==> config.mk <==
export PLATFORM = ihp-sg13g2
export DESIGN_NAME = nios_fprint_oci_dct_capture
export DESIGN_NICKNAME = d
export VERILOG_FILES = /design/src/rtl/nios_fprint_oci_pkg.sv /design/src/rtl/nios_fprint_oci_dct_fifo.sv /design/src/rtl/nios_fprint_oci_dct_capture.sv
export SDC_FILE = /design/constraint.sdc
export NUM_CORES = 1
export LEC_CHECK = 0
export ABC_AREA = 1
export BUFFER_PORTS_ARGS = -buffer_cell sg13g2_buf_2
export CAP_MARGIN = 10
export CELL_PAD_IN_SITES_DETAIL_PLACEMENT = 0
export CELL_PAD_IN_SITES_GLOBAL_PLACEMENT = 1
export CORE_MARGIN = 35
export CORE_UTILIZATION = 35
export CTS_BUF_LIST = sg13g2_buf_8
export CTS_CLUSTER_DIAMETER = 120
export DETAILED_ROUTE_END_ITERATION = 6
export PLACE_DENSITY_LB_ADDON = 0.1
export SLEW_MARGIN = 15
export SYNTH_ARGS = -nofsm -noshare
export SYNTH_HDL_FRONTEND = slang
export SYNTH_SLANG_ARGS = --single-unit
==> constraint.sdc <==
create_clock -name clk -period 1.9 [get_ports clk]
set_input_delay 0.38 -clock clk [delete_from_list [all_inputs] [get_ports clk]]
set_output_delay 0.38 -clock clk [all_outputs]
set_load 0.02 [all_outputs]
==> src/rtl/nios_fprint_oci_pkg.sv <==
// Shared types and constants for the OCI debug-compressed-trace capture engine.
// The defaults give a 30-bit packed word made of fifteen 2-bit fragments.
package nios_fprint_oci_pkg;

    typedef enum logic [1:0] {
        ST_RUN   = 2'd0,
        ST_FLUSH = 2'd1,
        ST_DONE  = 2'd2
    } cap_state_e;

    localparam int DEF_FRAG_W         = 2;
    localparam int DEF_FRAGS_PER_WORD = 15;
    localparam int DEF_FIFO_DEPTH     = 16;
    localparam int DEF_CNT_W          = 4;
    localparam int DEF_BUF_W          = DEF_FRAG_W * DEF_FRAGS_PER_WORD;

    function automatic int clog2(input int value);
        int result;
        result = 0;
        for (int i = 0; i < 31; i++) begin
            if ((1 << i) < value) begin
                result = i + 1;
            end
        end
        return result;
    endfunction

    typedef struct packed {
        logic [DEF_CNT_W-1:0] count;
        logic [DEF_BUF_W-1:0] data;
    } dct_entry_t;

endpackage

==> src/rtl/nios_fprint_oci_dct_fifo.sv <==
// Show-ahead synchronous FIFO for packed trace words; the head entry is always
// visible on rdata. A push to a full FIFO is accepted only when a pop frees a slot.
module nios_fprint_oci_dct_fifo
    import nios_fprint_oci_pkg::*;
#(
    parameter int WIDTH = DEF_CNT_W + DEF_BUF_W,
    parameter int DEPTH = DEF_FIFO_DEPTH
) (
    input  logic                   clk,
    input  logic                   reset_n,
    input  logic                   push,
    input  logic                   pop,
    input  logic [WIDTH-1:0]       wdata,
    output logic [WIDTH-1:0]       rdata,
    output logic                   full,
    output logic                   empty,
    output logic [clog2(DEPTH):0]  level
);

    localparam int PTR_W = clog2(DEPTH);

    logic [WIDTH-1:0] mem_q [DEPTH];
    logic [PTR_W-1:0] wptr_q;
    logic [PTR_W-1:0] rptr_q;
    logic [PTR_W:0]   level_q;
    logic             pop_ok;
    logic             push_ok;

    assign empty   = (level_q == '0);
    assign full    = (level_q == (PTR_W+1)'(DEPTH));
    assign pop_ok  = pop && !empty;
    assign push_ok = push && (!full || pop_ok);
    assign level   = level_q;
    assign rdata   = mem_q[rptr_q];

    always_ff @(posedge clk) begin
        if (!reset_n) begin
            wptr_q  <= '0;
            rptr_q  <= '0;
            level_q <= '0;
        end else begin
            if (push_ok) begin
                wptr_q <= wptr_q + PTR_W'(1);
            end
            if (pop_ok) begin
                rptr_q <= rptr_q + PTR_W'(1);
            end
            if (push_ok && !pop_ok) begin
                level_q <= level_q + (PTR_W+1)'(1);
            end else if (pop_ok && !push_ok) begin
                level_q <= level_q - (PTR_W+1)'(1);
            end
        end
    end

    // Storage carries no reset; emptiness is tracked solely by level_q.
    always_ff @(posedge clk) begin
        if (push_ok) begin
            mem_q[wptr_q] <= wdata;
        end
    end

endmodule

==> src/rtl/nios_fprint_oci_dct_capture.sv <==
// Per-core DCT capture: packs trace fragments LSB-first into words, queues them
// for host readout, and runs the end-of-test flush/stop sequence.
module nios_fprint_oci_dct_capture
    import nios_fprint_oci_pkg::*;
#(
    parameter int FRAG_W         = DEF_FRAG_W,
    parameter int FRAGS_PER_WORD = DEF_FRAGS_PER_WORD,
    parameter int CNT_W          = DEF_CNT_W,
    parameter int FIFO_DEPTH     = DEF_FIFO_DEPTH,
    parameter int DROP_W         = 8
) (
    input  logic                                 clk,
    input  logic                                 reset_n,
    input  logic                                 frag_valid,
    input  logic [FRAG_W-1:0]                    frag_data,
    input  logic                                 test_ending,
    input  logic                                 test_has_ended,
    input  logic                                 rd_en,
    output logic [FRAG_W*FRAGS_PER_WORD-1:0]     dct_buffer,
    output logic [CNT_W-1:0]                     dct_count,
    output logic                                 word_valid,
    output logic [FRAG_W*FRAGS_PER_WORD-1:0]     word_data,
    output logic [CNT_W-1:0]                     word_count,
    output logic [clog2(FIFO_DEPTH):0]           fifo_level,
    output logic                                 overflow,
    output logic [DROP_W-1:0]                    drop_count,
    output logic                                 done
);

    localparam int BUF_W = FRAG_W * FRAGS_PER_WORD;
    localparam int ENT_W = CNT_W + BUF_W;

    cap_state_e        state_q, state_d;
    logic [BUF_W-1:0]  buf_q, buf_d;
    logic [CNT_W-1:0]  cnt_q, cnt_d;
    logic              overflow_q;
    logic [DROP_W-1:0] drop_q;

    logic [BUF_W-1:0]  frag_word;
    logic [CNT_W-1:0]  cnt_inc;
    logic              push;
    logic [BUF_W-1:0]  push_data;
    logic [CNT_W-1:0]  push_cnt;
    logic              pop;
    logic              drop;
    logic              fifo_full;
    logic              fifo_empty;
    logic [ENT_W-1:0]  fifo_rdata;

    // The target slot is always zero because the assembly clears after each word.
    assign frag_word = BUF_W'(frag_data) << (int'(cnt_q) * FRAG_W);
    assign cnt_inc   = cnt_q + CNT_W'(1);
    assign pop       = rd_en && !fifo_empty;
    assign drop      = push && fifo_full && !pop;

    always_ff @(posedge clk) begin
        if (!reset_n) begin
            state_q    <= ST_RUN;
            buf_q      <= '0;
            cnt_q      <= '0;
            overflow_q <= 1'b0;
            drop_q     <= '0;
        end else begin
            state_q <= state_d;
            buf_q   <= buf_d;
            cnt_q   <= cnt_d;
            if (drop) begin
                overflow_q <= 1'b1;
                if (drop_q != '1) begin
                    drop_q <= drop_q + DROP_W'(1);
                end
            end
        end
    end

    // test_has_ended wins over everything and freezes the assembly for inspection.
    always_comb begin
        state_d   = state_q;
        buf_d     = buf_q;
        cnt_d     = cnt_q;
        push      = 1'b0;
        push_data = buf_q;
        push_cnt  = cnt_q;
        case (state_q)
            ST_RUN: begin
                if (test_has_ended) begin
                    state_d = ST_DONE;
                end else begin
                    if (frag_valid) begin
                        if (cnt_inc == CNT_W'(FRAGS_PER_WORD)) begin
                            push      = 1'b1;
                            push_data = buf_q | frag_word;
                            push_cnt  = cnt_inc;
                            buf_d     = '0;
                            cnt_d     = '0;
                        end else begin
                            buf_d = buf_q | frag_word;
                            cnt_d = cnt_inc;
                        end
                    end
                    if (test_ending) begin
                        state_d = ST_FLUSH;
                    end
                end
            end
            ST_FLUSH: begin
                if (test_has_ended) begin
                    state_d = ST_DONE;
                end else begin
                    push    = (cnt_q != '0);
                    buf_d   = '0;
                    cnt_d   = '0;
                    state_d = ST_DONE;
                end
            end
            default: begin
                state_d = ST_DONE;
            end
        endcase
    end

    nios_fprint_oci_dct_fifo #(
        .WIDTH (ENT_W),
        .DEPTH (FIFO_DEPTH)
    ) u_fifo (
        .clk     (clk),
        .reset_n (reset_n),
        .push    (push),
        .pop     (pop),
        .wdata   ({push_cnt, push_data}),
        .rdata   (fifo_rdata),
        .full    (fifo_full),
        .empty   (fifo_empty),
        .level   (fifo_level)
    );

    assign dct_buffer = buf_q;
    assign dct_count  = cnt_q;
    assign word_valid = !fifo_empty;
    assign word_data  = word_valid ? fifo_rdata[BUF_W-1:0] : '0;
    assign word_count = word_valid ? fifo_rdata[ENT_W-1:BUF_W] : '0;
    assign overflow   = overflow_q;
    assign drop_count = drop_q;
    assign done       = (state_q == ST_DONE);

endmodule

==> reports/qor.txt, run 1 <==
Floorplan row count: 102
GRT Util Overall: 7.98%
Final Non-Filler Cells: 4353
Largest net degree at the start of global routing: 17
Initial Util: 35.5%
Part of the Yosys area used for sequential elements: 55.6%
Hold Crit Class: input port to flip-flop
CTS tree: done
Worst r2r path cells: 14
Int Pwr: 0.0240 W
Tapcells: 0
DR vias/cell: 5.55
Worst R2R Start: dct_count[2]
DP Area: 61300 µm²
Antenna violations before repair: 0
WHS Path Cells: 2
Final slew viol count: 0
Placement Setup Slack: -0.185 ns
RSZ-0062 raised after global routing: true
CP max stage delay: 0.24 ns
I/O Pins: 92
Reg clk slew, reported paths: 0.04 ns
Critical Path Most Common Cell: buf_8
Die height: 461 µm
Antenna cells: 0
Dpl cells: 4217
Fillers: 9236
Switch share: 23.5%
Crit path DAT: 1.68 ns
Avg WL per Cell: 30.4 µm
Fin. Hold Viols: 0
Aggregate negative setup slack: -3.92 ns
Comb power frac: 22.3%
Total gr overflow: 0
Worst-path cell chain: buf_2 > buf_8 > buf_8 > buf_4 > a21o_1 > a21oi_1 > o21ai_1 > nand3_1 > a21oi_2 > buf_8
Synth Register Bits: 606
Fin Clk Skew: 0.0123 ns
Port Buf Inserts: 91
Crit start category: flip-flop
Via count: 24.1k
R2r setup slk: 0.20 ns
Final wirelength: 132000 µm
Failing checks: fanout limit, setup timing
Clock Path Buffers: 3
Slew headroom: 86.3%
Starting DRT DRC Count: 906
Final Cell Area: 66300 µm²
Layout cell share with drive strength beyond 1: 14.4%
Total power: 0.0314 W
Kind of critical path: flip-flop to primary output
CTS Sinks: 606
DRC viols: 0
Final #Nets: 4358
Leakage power: 5610 nW
Avg Synthesized Cell Area: 16.0 µm²
Setup Viol. Count Final: 34
Post-route clock period utilization: 108%
Crit path to: word_data[27]
Placeable Area: 150000 µm²
Antenna-violating nets left: 0
Critical R2R Capture: u_fifo.mem_q[11][5]
Library cells used by synthesis: 32
Area growth syn-to-layout: 24.2%
NetSw: 0.00739 W
CTS Buf Count: 93
Ys Warns: 1
Vias in the first global route: 24.8k
Clk pwr share: 22.7%
Die width: 461 µm
Fmax: 485 MHz
DP HPWL: 101000 µm
Drt pass-1 iters: 5
Required @ worst endpoint: 1.52 ns
Worst-margin pin slew: 0.344 ns
Cell Area, Synth: 53400 µm²
Clock period minus final worst setup slack: 2.06 ns
Routability cong.: 0.488
Peak supply drop: 0.0311 V
Worst Setup End Kind: primary output
CTS root buf: buf_8
Max_cap viols: 0
Total power density per cell area: 474 nW/µm²
CP max stage cell: dfrbpq_2
First-pass GRT wire length: 191000 µm
Worst setup margin: -0.161 ns
Full die area: 212000 µm²
Critical Path Fanout Max: 8
Seq pwr share: 55.0%
Worst-Skew Late Latency: 0.39 ns
Synth Instances: 3337
Status: finished, violations left
Max-fanout violation count: 1
H-tree lvl count: 4
-- placed cells by master, fill, tap and decap left out --
cell      count
dfrbpq_1    601
a221oi_1      9
a21o_1      100
inv_2         4
xor2_1        1
nor2_1      256
nor2b_1      11
buf_16       35
buf_2       168
and2_2        1
nand4_1       2
buf_1       228
buf_8       267
a21oi_1     490
nor2_2       11
xnor2_1       1
inv_4         3
nand2b_1      6
a22oi_1       1
and3_1        1
buf_4        65
and2_1       18
tiehi       606
inv_1       269
dfrbpq_2      5
nand2_2       8
nand3_1      94
nor4_1        1
nor3_2        1
nor3_1       20
nand2_1     385
nor2b_2       2
o21ai_1     624
a21oi_2      59
-- power by group through the flow --
stage / clock network [W] / registers (W) / logic [W]
global placement: 0 / 0.0175 / 0.00602
CTS: 0.00726 / 0.0173 / 0.00692
detailed placement: 0 / 0.0175 / 0.00600
finish: 0.00714 / 0.0173 / 0.00702
global route: 0.00772 / 0.0173 / 0.00773
floorplan: 0 / 0.0174 / 0.00318
-- critical path: cells and delay by family (launching register included) --
family / cells / cell delay (ns)
AO/OA/AOI/OAI: 4 / 0.40
AND/OR/NAND/NOR: 1 / 0.13
flip-flops: 1 / 0.24
buffers and inverters: 5 / 0.51
-- cell usage after synthesis --
| cell type | instances | area (µm²) |
|---|---|---|
| nand2b_1 | 6 | 54.4 |
| a21oi_2 | 21 | 305 |
| nor2b_2 | 1 | 12.7 |
| xnor2_1 | 1 | 14.5 |
| buf_16 | 2 | 90.7 |
| a22oi_1 | 1 | 10.8 |
| nand4_1 | 2 | 21.8 |
| nand2_2 | 8 | 87.1 |
| a21o_1 | 100 | 1270 |
| inv_2 | 1 | 7.26 |
| xor2_1 | 1 | 14.5 |
| o21ai_1 | 624 | 5660 |
| and3_1 | 1 | 12.7 |
| a221oi_1 | 9 | 131 |
| nor3_1 | 20 | 181 |
| dfrbpq_1 | 606 | 29700 |
| nand2_1 | 385 | 2790 |
| inv_4 | 2 | 21.8 |
| nand3_1 | 94 | 853 |
| buf_4 | 45 | 653 |
| nor2b_1 | 12 | 109 |
| nor4_1 | 1 | 10.9 |
| nor3_2 | 1 | 16.3 |
| buf_1 | 216 | 1570 |
| nor2_2 | 11 | 120 |
| tiehi | 1 | 7.26 |
| a21oi_1 | 528 | 4790 |
| buf_8 | 41 | 967 |
| nor2_1 | 256 | 1860 |
| and2_1 | 19 | 172 |
| inv_1 | 272 | 1480 |
| buf_2 | 49 | 445 |
-- stage by stage --
step                util [%]  hold slack [ns]
floorplan                  -            0.257
global placement        40.8            0.273
detailed placement      40.8            0.276
CTS                     43.5           0.0723
global route            44.1           0.0533
finish                  44.1            0.145
-- flip-flops by register name, indices dropped and copies added, names as in the netlist, named ones only --
register	flops
dct_count	4
u_fifo.level	5
state_q	2
overflow	1
drop_count	8
u_fifo.mem_q	544
dct_buffer	30
u_fifo.rptr_q	4
u_fifo.wptr_q	4
-- area by class of cell --
class / instances / area [µm²] / share of cell area (%)
Clock inverter: 1 / 7.26 / 0.0109
Clock buffer: 97 / 2290 / 3.45
Timing Repair Buffer: 666 / 9720 / 14.7
Multi-Input combinational cell: 2102 / 18700 / 28.2
Inverter: 275 / 1520 / 2.29
Tie cell: 606 / 4400 / 6.63
Sequential cell: 606 / 29700 / 44.8
-- logic make-up (layout without fill, tap and decap cells) --
group	Yosys count	count (layout)	synth area share [%]
AND/OR/NAND/NOR	817	817	11.8
other	1	606	0.0136
buffers and inverters	628	1039	9.79
flip-flops	606	606	55.6
AO/OA/AOI/OAI	1283	1283	22.8
XOR/XNOR	2	2	0.0543
-- how the worst min path moves through the flow --
stage,from,end,slack [ns]
after global placement,u_fifo.rptr_q[3],flip-flop,0.27
after floorplan,u_fifo.rptr_q[3],flip-flop,0.26
final,test_ending,state_q[0],0.14
after global routing,test_ending,state_q[0],0.05
after CTS,test_ending,state_q[0],0.07
after detailed placement,u_fifo.rptr_q[3],flip-flop,0.28
-- layer usage --
layer   track usage (%)  routed length (µm)  vias to the layer above  part of all wire (%)
Metal5                0                  23                        -                 0.017
Metal1                -                   -                    13000                     -
Metal2             17.9               67400                    11000                    51
Metal3             14.3               63800                      172                    48
Metal4                0                1210                        4                  0.91
-- repair_timing --
| item | 4_1_cts | 5_1_grt |
|---|---|---|
| pin swaps | 138 | 101 |
| hold endpoints to repair | 0 | 0 |
| hold buffers | 0 | 0 |
| setup buffers | 23 | 22 |
| gates cloned | 0 | 0 |
| setup endpoints to repair | 34 | 40 |
| resized for setup | 227 | 80 |
Note: power is estimated with default switching activity, not from simulation.
==> run 2: changes to the inputs <==
TNS_END_PERCENT = 5   (was unset)
==> run 2 against run 1 <==
Net effect:
- the flow still finishes with violations (fanout limit, setup timing)
- final cell count down 0.67%
- flip-flop and latch count stayed put
- non-clock buffer count is 29 lower
- setup slack worse by 0.031 ns
==> reports/qor.txt, run 2 (synthesized netlist as in run 1, its figures left out) <==
Worst-path cell chain: buf_4 > buf_8 > buf_8 > o21ai_1 > nand3_1 > and2_1 > a221oi_1 > buf_2 > buf_2
Hold_sp: test_ending
Die height: 461 µm (unchanged)
CP max stage cell: dfrbpq_2
Kind of critical path: flip-flop to primary output
Antenna violations before repair: 0 (unchanged)
GRT Util Overall: 7.95% (-0.029 points)
Slew headroom: 86.5% (+0.17 points)
RSZ-0062 raised after global routing: true
Reg area: 29700 µm² (unchanged)
Largest net degree at the start of global routing: 17 (unchanged)
Via count: 24.1k (-0.24%)
Floorplan row count: 102 (unchanged)
Full die area: 212000 µm² (unchanged)
DRC viols: 0 (unchanged)
Critical Path Fanout Max: 8 (unchanged)
Antenna cells: 0 (unchanged)
Vias in the first global route: 24.7k (-0.51%)
Max FFs per register: 544 (unchanged)
Antenna-violating nets left: 0 (unchanged)
Peak supply drop: 0.0296 V (-4.6%)
DR vias/cell: 5.57 (+0.43%)
Reg clk slew, reported paths: 0.04 ns (about the same)
Fin. Hold Viols: 0 (unchanged)
Worst setup margin: -0.192 ns (-0.0309 ns)
Required @ worst endpoint: 1.52 ns (about the same)
CTS Buf Count: 93 (unchanged)
Max-fanout violation count: 1 (unchanged)
Worst-Skew Late Latency: 0.39 ns (about the same)
Register bank with the most flops: u_fifo.mem_q
Tapcells: 0 (unchanged)
Total gr overflow: 0 (unchanged)
Worst-margin pin slew: 0.340 ns (-0.00425 ns)
Avg WL per Cell: 30.5 µm (+0.14%)
Clock period minus final worst setup slack: 2.09 ns (+0.0309 ns)
WP buf/inv: 5 (unchanged)
Hold buffer count at cts: 0 (unchanged)
Most common cell after layout, fill and taps aside: o21ai_1
Leakage power: 5670 nW (+1.0%)
CP max stage delay: 0.25 ns (about the same)
Final Non-Filler Cells: 4324 (-0.67%)
Crit start category: flip-flop
Max_cap viols: 0 (unchanged)
Final slew viol count: 0 (unchanged)
CTS Sinks: 606 (unchanged)
Die width: 461 µm (unchanged)
Total power: 0.0310 W (-1.4%)
CTS tree: done
H-tree lvl count: 4 (unchanged)
Placement Setup Slack: -0.185 ns (unchanged)
Layout cell share with drive strength beyond 1: 13.2% (-1.3 points)
Fin Clk Skew: 0.0110 ns (-0.00135 ns)
Initial Util: 35.5% (unchanged)
Area growth syn-to-layout: 21.2%
Status: finished, violations left
Fillers: 9321 (+0.92%)
DP HPWL: 101000 µm (unchanged)
Drt pass-1 iters: 5 (unchanged)
Worst Setup End Kind: primary output
I/O Pins: 92 (unchanged)
Final #Nets: 4329 (-0.67%)
Hold Crit Class: input port to flip-flop
Total power density per cell area: 479 nW/µm² (+0.99%)
Placeable Area: 150000 µm² (unchanged)
Multi-input gate area: 18600 µm² (-0.58%)
Failing checks: fanout limit, setup timing
Dpl cells: 4217 (unchanged)
Port Buf Inserts: 91 (unchanged)
Crit path DAT: 1.71 ns (+0.03 ns)
Setup Viol. Count Final: 34 (unchanged)
Starting DRT DRC Count: 911 (+0.55%)
CP delay by family, top: buffers and inverters
Final wirelength: 132000 µm (-0.53%)
Clock Path Buffers: 3 (unchanged)
Post-route clock period utilization: 110% (+1.6 points)
Most frequent cells in the layout: o21ai_1 (624), tiehi (606), dfrbpq_1 (601)
First-pass GRT wire length: 190000 µm (-0.46%)
CTS root buf: buf_8
Fmax: 478 MHz (-1.5%)
Routability cong.: 0.488 (unchanged)
Worst R2R Start: dct_count[2]
==> run 2: final timing paths <==
path | to | slack [ns] | cells after the start
max reg2reg | u_fifo.mem_q[11][5] | 0.20 | 14
max | word_count[3] | -0.19 | 9
min | state_q[0] | 0.14 | 2
min reg2reg | u_fifo.rptr_q[3] | 0.28 | 1
==> run 2: power by group <==
part           switching, W  total (W)  internal [W]
Clock               0.00338    0.00715       0.00376
Combinational       0.00384    0.00655       0.00271
Sequential         0.000108     0.0173        0.0172
Total               0.00733     0.0310        0.0236
==> run 2: per-layer routing <==
metal   GRT usage, %  wire, µm
Metal5             0        15
Metal4             0      1470
Metal3          14.2     63700
Metal2          17.8     66600
==> run 2: cell type report <==
cell class,instances,area share [%]
clock buffers,97,3.53
inverters,275,2.35
multi-input cells,2102,28.7
repair buffers,637,12.7
flip-flops and latches,606,45.9
tie cells,606,6.79
clock inverters,1,0.0112
==> run 2: timing repair <==
item                                   CTS  global route
setup endpoints to repair               34            40
setup buffers                            6             3
pin swaps                               36            24
endpoints found under the hold margin    0             0
resized for setup                      118            37
cloned                                   0             0
==> run 2: stage by stage <==
stage | hold slack (ns) | cell area (µm²) | utilization [%] | setup TNS, ns
CTS | 0.0723 | 64400 | 42.8 | -8.16
finish | 0.144 | 64700 | 43.0 | -4.73
detailed placement | 0.276 | 61300 | 40.8 | -0.489
global placement | 0.273 | 61300 | 40.8 | -0.259
global route | 0.0533 | 64700 | 43.0 | -11.13
floorplan | 0.257 | 57800 | - | 0
==> run 3: changes to the inputs <==
SYNTH_HIERARCHICAL = 1   (was unset)
==> run 3 against run 2 <==
Net effect:
- the run still ends with fanout limit, setup timing unresolved
- routed wire length down 0.25%
- synthesized cell count up 2.0%
- final area up 3.1%
- register-to-register slack worse by 0.07 ns
- first-iteration DRC count up 18%
- clock-buffer cell count unchanged
- fmax down 4.1%
- clock skew down 0.0015 ns
- critical path depth up 2
- total power down 21%
- clock power down 0.7%
- non-clock buffer count up 53
==> reports/qor.txt, run 3 <==
Synth top cells by count: nand2_1 (742), o21ai_1 (734), dfrbpq_1 (606)
Library cells used by synthesis: 30 (-6.3%)
First-pass GRT wire length: 192000 µm (+1.4%)
Worst-Skew Late Latency: 0.39 ns (about the same)
Status: finished, violations left
Worst setup margin: -0.281 ns (-0.0888 ns)
Clock period minus final worst setup slack: 2.18 ns (+0.0888 ns)
Reg clk slew, reported paths: 0.04 ns (about the same)
H-tree lvl count: 4 (unchanged)
Failing checks: fanout limit, setup timing
Worst-margin pin slew: 0.426 ns (+0.0860 ns)
Area contributors post-synth: dfrbpq_1 (56%), o21ai_1 (13%), nand2_1 (10%), a21oi_1 (4.5%), nand3_1 (3.9%)
Required @ worst endpoint: 1.52 ns (about the same)
CP max stage delay: 0.29 ns (+0.04 ns)
Final wirelength: 131000 µm (-0.25%)
Crit path DAT: 1.80 ns (+0.09 ns)
Final Cell Area: 66700 µm² (+3.1%)
Floorplan row count: 102 (unchanged)
DP Area: 62700 µm² (+2.2%)
Largest area contributor in the netlist: dfrbpq_1
CP max stage cell: o21ai_1
Most frequent cells in the layout: o21ai_1 (734), nand2_1 (727), tiehi (606)
Port Buf Inserts: 91 (unchanged)
Final #Nets: 4475 (+3.4%)
GRT Util Overall: 8.03% (+0.079 points)
Routability cong.: 0.490 (+0.41%)
Drt pass-1 iters: 4 (-1)
Hold Crit Class: input port to flip-flop
Antenna violations before repair: 3 (+3)
Slew headroom: 83.0% (-3.4 points)
Most common cell after layout, fill and taps aside: o21ai_1
Layout cell share with drive strength beyond 1: 14.9% (+1.8 points)
Critical Path Fanout Max: 7 (-1)
Total gr overflow: 0 (unchanged)
Setup Viol. Count Final: 34 (unchanged)
Hold buffer count at cts: 0 (unchanged)
Multi-input gate area: 19200 µm² (+3.1%)
I/O Pins: 92 (unchanged)
CTS Sinks: 606 (unchanged)
Fin Clk Skew: 0.00951 ns (-0.00148 ns)
Starting DRT DRC Count: 1075 (+18%)
Top FF cell, synth: dfrbpq_1
Via count: 24.5k (+1.6%)
Avg WL per Cell: 29.4 µm (-3.5%)
Final Non-Filler Cells: 4470 (+3.4%)
R2r setup slk: 0.13 ns (-0.07 ns)
Total power: 0.0246 W (-21%)
Leakage power: 5520 nW (-2.7%)
Cell Area, Synth: 52900 µm² (-0.93%)
Final slew viol count: 0 (unchanged)
DRC viols: 0 (unchanged)
CTS tree: done
DR vias/cell: 5.48 (-1.7%)
Largest net degree at the start of global routing: 17 (unchanged)
DP HPWL: 102000 µm (+1.5%)
Area growth syn-to-layout: 26.1%
Peak supply drop: 0.0136 V (-54%)
Vias in the first global route: 25.4k (+3.1%)
Tapcells: 0 (unchanged)
Worst-path cell chain: buf_8 > buf_2 > buf_8 > buf_8 > a21oi_1 > o21ai_1 > o21ai_1 > a22oi_1 > o21ai_1 > nor2b_1 > buf_2
Fillers: 9265 (-0.60%)
Die width: 459 µm (-0.40%)
Worst Setup End Kind: primary output
Fin. Hold Viols: 0 (unchanged)
Reg area: 29700 µm² (about the same)
Full die area: 211000 µm² (-0.79%)
Aggregate negative setup slack: -7.01 ns (-2.28 ns)
Max_cap viols: 0 (unchanged)
Placement Setup Slack: -0.373 ns (-0.188 ns)
Dpl cells: 4352 (+3.2%)
Count leader, synth: nand2_1
Ys Warns: 4 (+3)
Die height: 459 µm (-0.40%)
Top cell type's share of synthesized area: 56.1% (+0.52 points)
RSZ-0062 raised after global routing: true
Antenna cells: 0 (unchanged)
Kind of critical path: flip-flop to primary output
Max-fanout violation count: 1 (unchanged)
CTS root buf: buf_8
Synth Instances: 3404 (+2.0%)
Initial Util: 35.3% (-0.20 points)
CTS Buf Count: 93 (unchanged)
Synth Register Bits: 606 (unchanged)
Crit start category: flip-flop
Clock Path Buffers: 3 (unchanged)
Part of the Yosys area used for sequential elements: 56.1% (+0.52 points)
Max FFs per register: 544 (unchanged)
Post-route clock period utilization: 115% (+4.7 points)
Placeable Area: 150000 µm² (-0.37%)
Register bank with the most flops: u_fifo/mem_q
Total power density per cell area: 369 nW/µm² (-23%)
Avg Synthesized Cell Area: 15.5 µm² (-2.9%)
Fmax: 459 MHz (-4.1%)
Antenna-violating nets left: 0 (unchanged)
-- run 3: cell types whose count changed in the layout (fill, tap and decap cells not counted), moves of 100 or more --
cell / delta
nand3_1: +131
nand2_1: +342
nor2_1: -162
o21ai_1: +110
a21oi_1: -262
a21o_1: -100
-- run 3: routing by layer --
| layer | wire, µm | track usage [%] |
|---|---|---|
| Metal2 | 67500 | 18.4 |
| Metal3 | 62300 | 14.1 |
| Metal4 | 1620 | 0 |
| Metal5 | 26 | 0 |
-- run 3: cell type report --
class,instances,area share [%]
inverter,235,1.96
tie,606,6.59
multi-input combinational,2235,28.8
clock buffer,97,3.43
sequential,606,44.5
timing repair buffer,690,14.8
clock inverter,1,0.0109
-- run 3: cells by family after synthesis --
group	synth area share (%)
other	0.0274
buffers and inverters	8.02
flip-flops	56.1
AND/OR/NAND/NOR	17.8
AO/OA/AOI/OAI	17.8
XOR/XNOR	0.219
-- run 3: metrics by stage --
stage                     util, %  hold slack (ns)
after floorplan                 -            0.256
after global placement       41.8            0.275
after detailed placement     41.8            0.279
after CTS                    43.5           0.0725
after global routing         44.5           0.0570
final                        44.5            0.153
-- run 3: power breakdown --
group,internal [W],switching (W),total (W)
Combinational,0.0000390,0.000223,0.000263
Sequential,0.0172,0.00000803,0.0172
Clock,0.00376,0.00333,0.00710
-- run 3: worst paths after layout --
check | start | end | depth (start not counted)
min | test_ending | state_q[0] | 2
min reg2reg | u_fifo/rptr_q[3] | flip-flop | 1
max | flip-flop | word_data[26] | 11
max reg2reg | u_fifo/level[2] | u_fifo/level[4] | 18
-- run 3: critical path: cells and delay by family, from the launching register on --
| kind | cells | cell delay (ns) |
|---|---|---|
| AND/OR/NAND/NOR | 1 | 0.17 |
| AO/OA/AOI/OAI | 5 | 0.56 |
| buffers and inverters | 5 | 0.48 |
| flip-flops | 1 | 0.20 |
-- run 3: repair_timing --
action	4_1_cts	5_1_grt
gates resized for setup	48	178
hold endpoints to repair	0	0
pin swaps	21	50
gates cloned	0	0
setup buffers	3	21
endpoints found under the setup margin	41	411
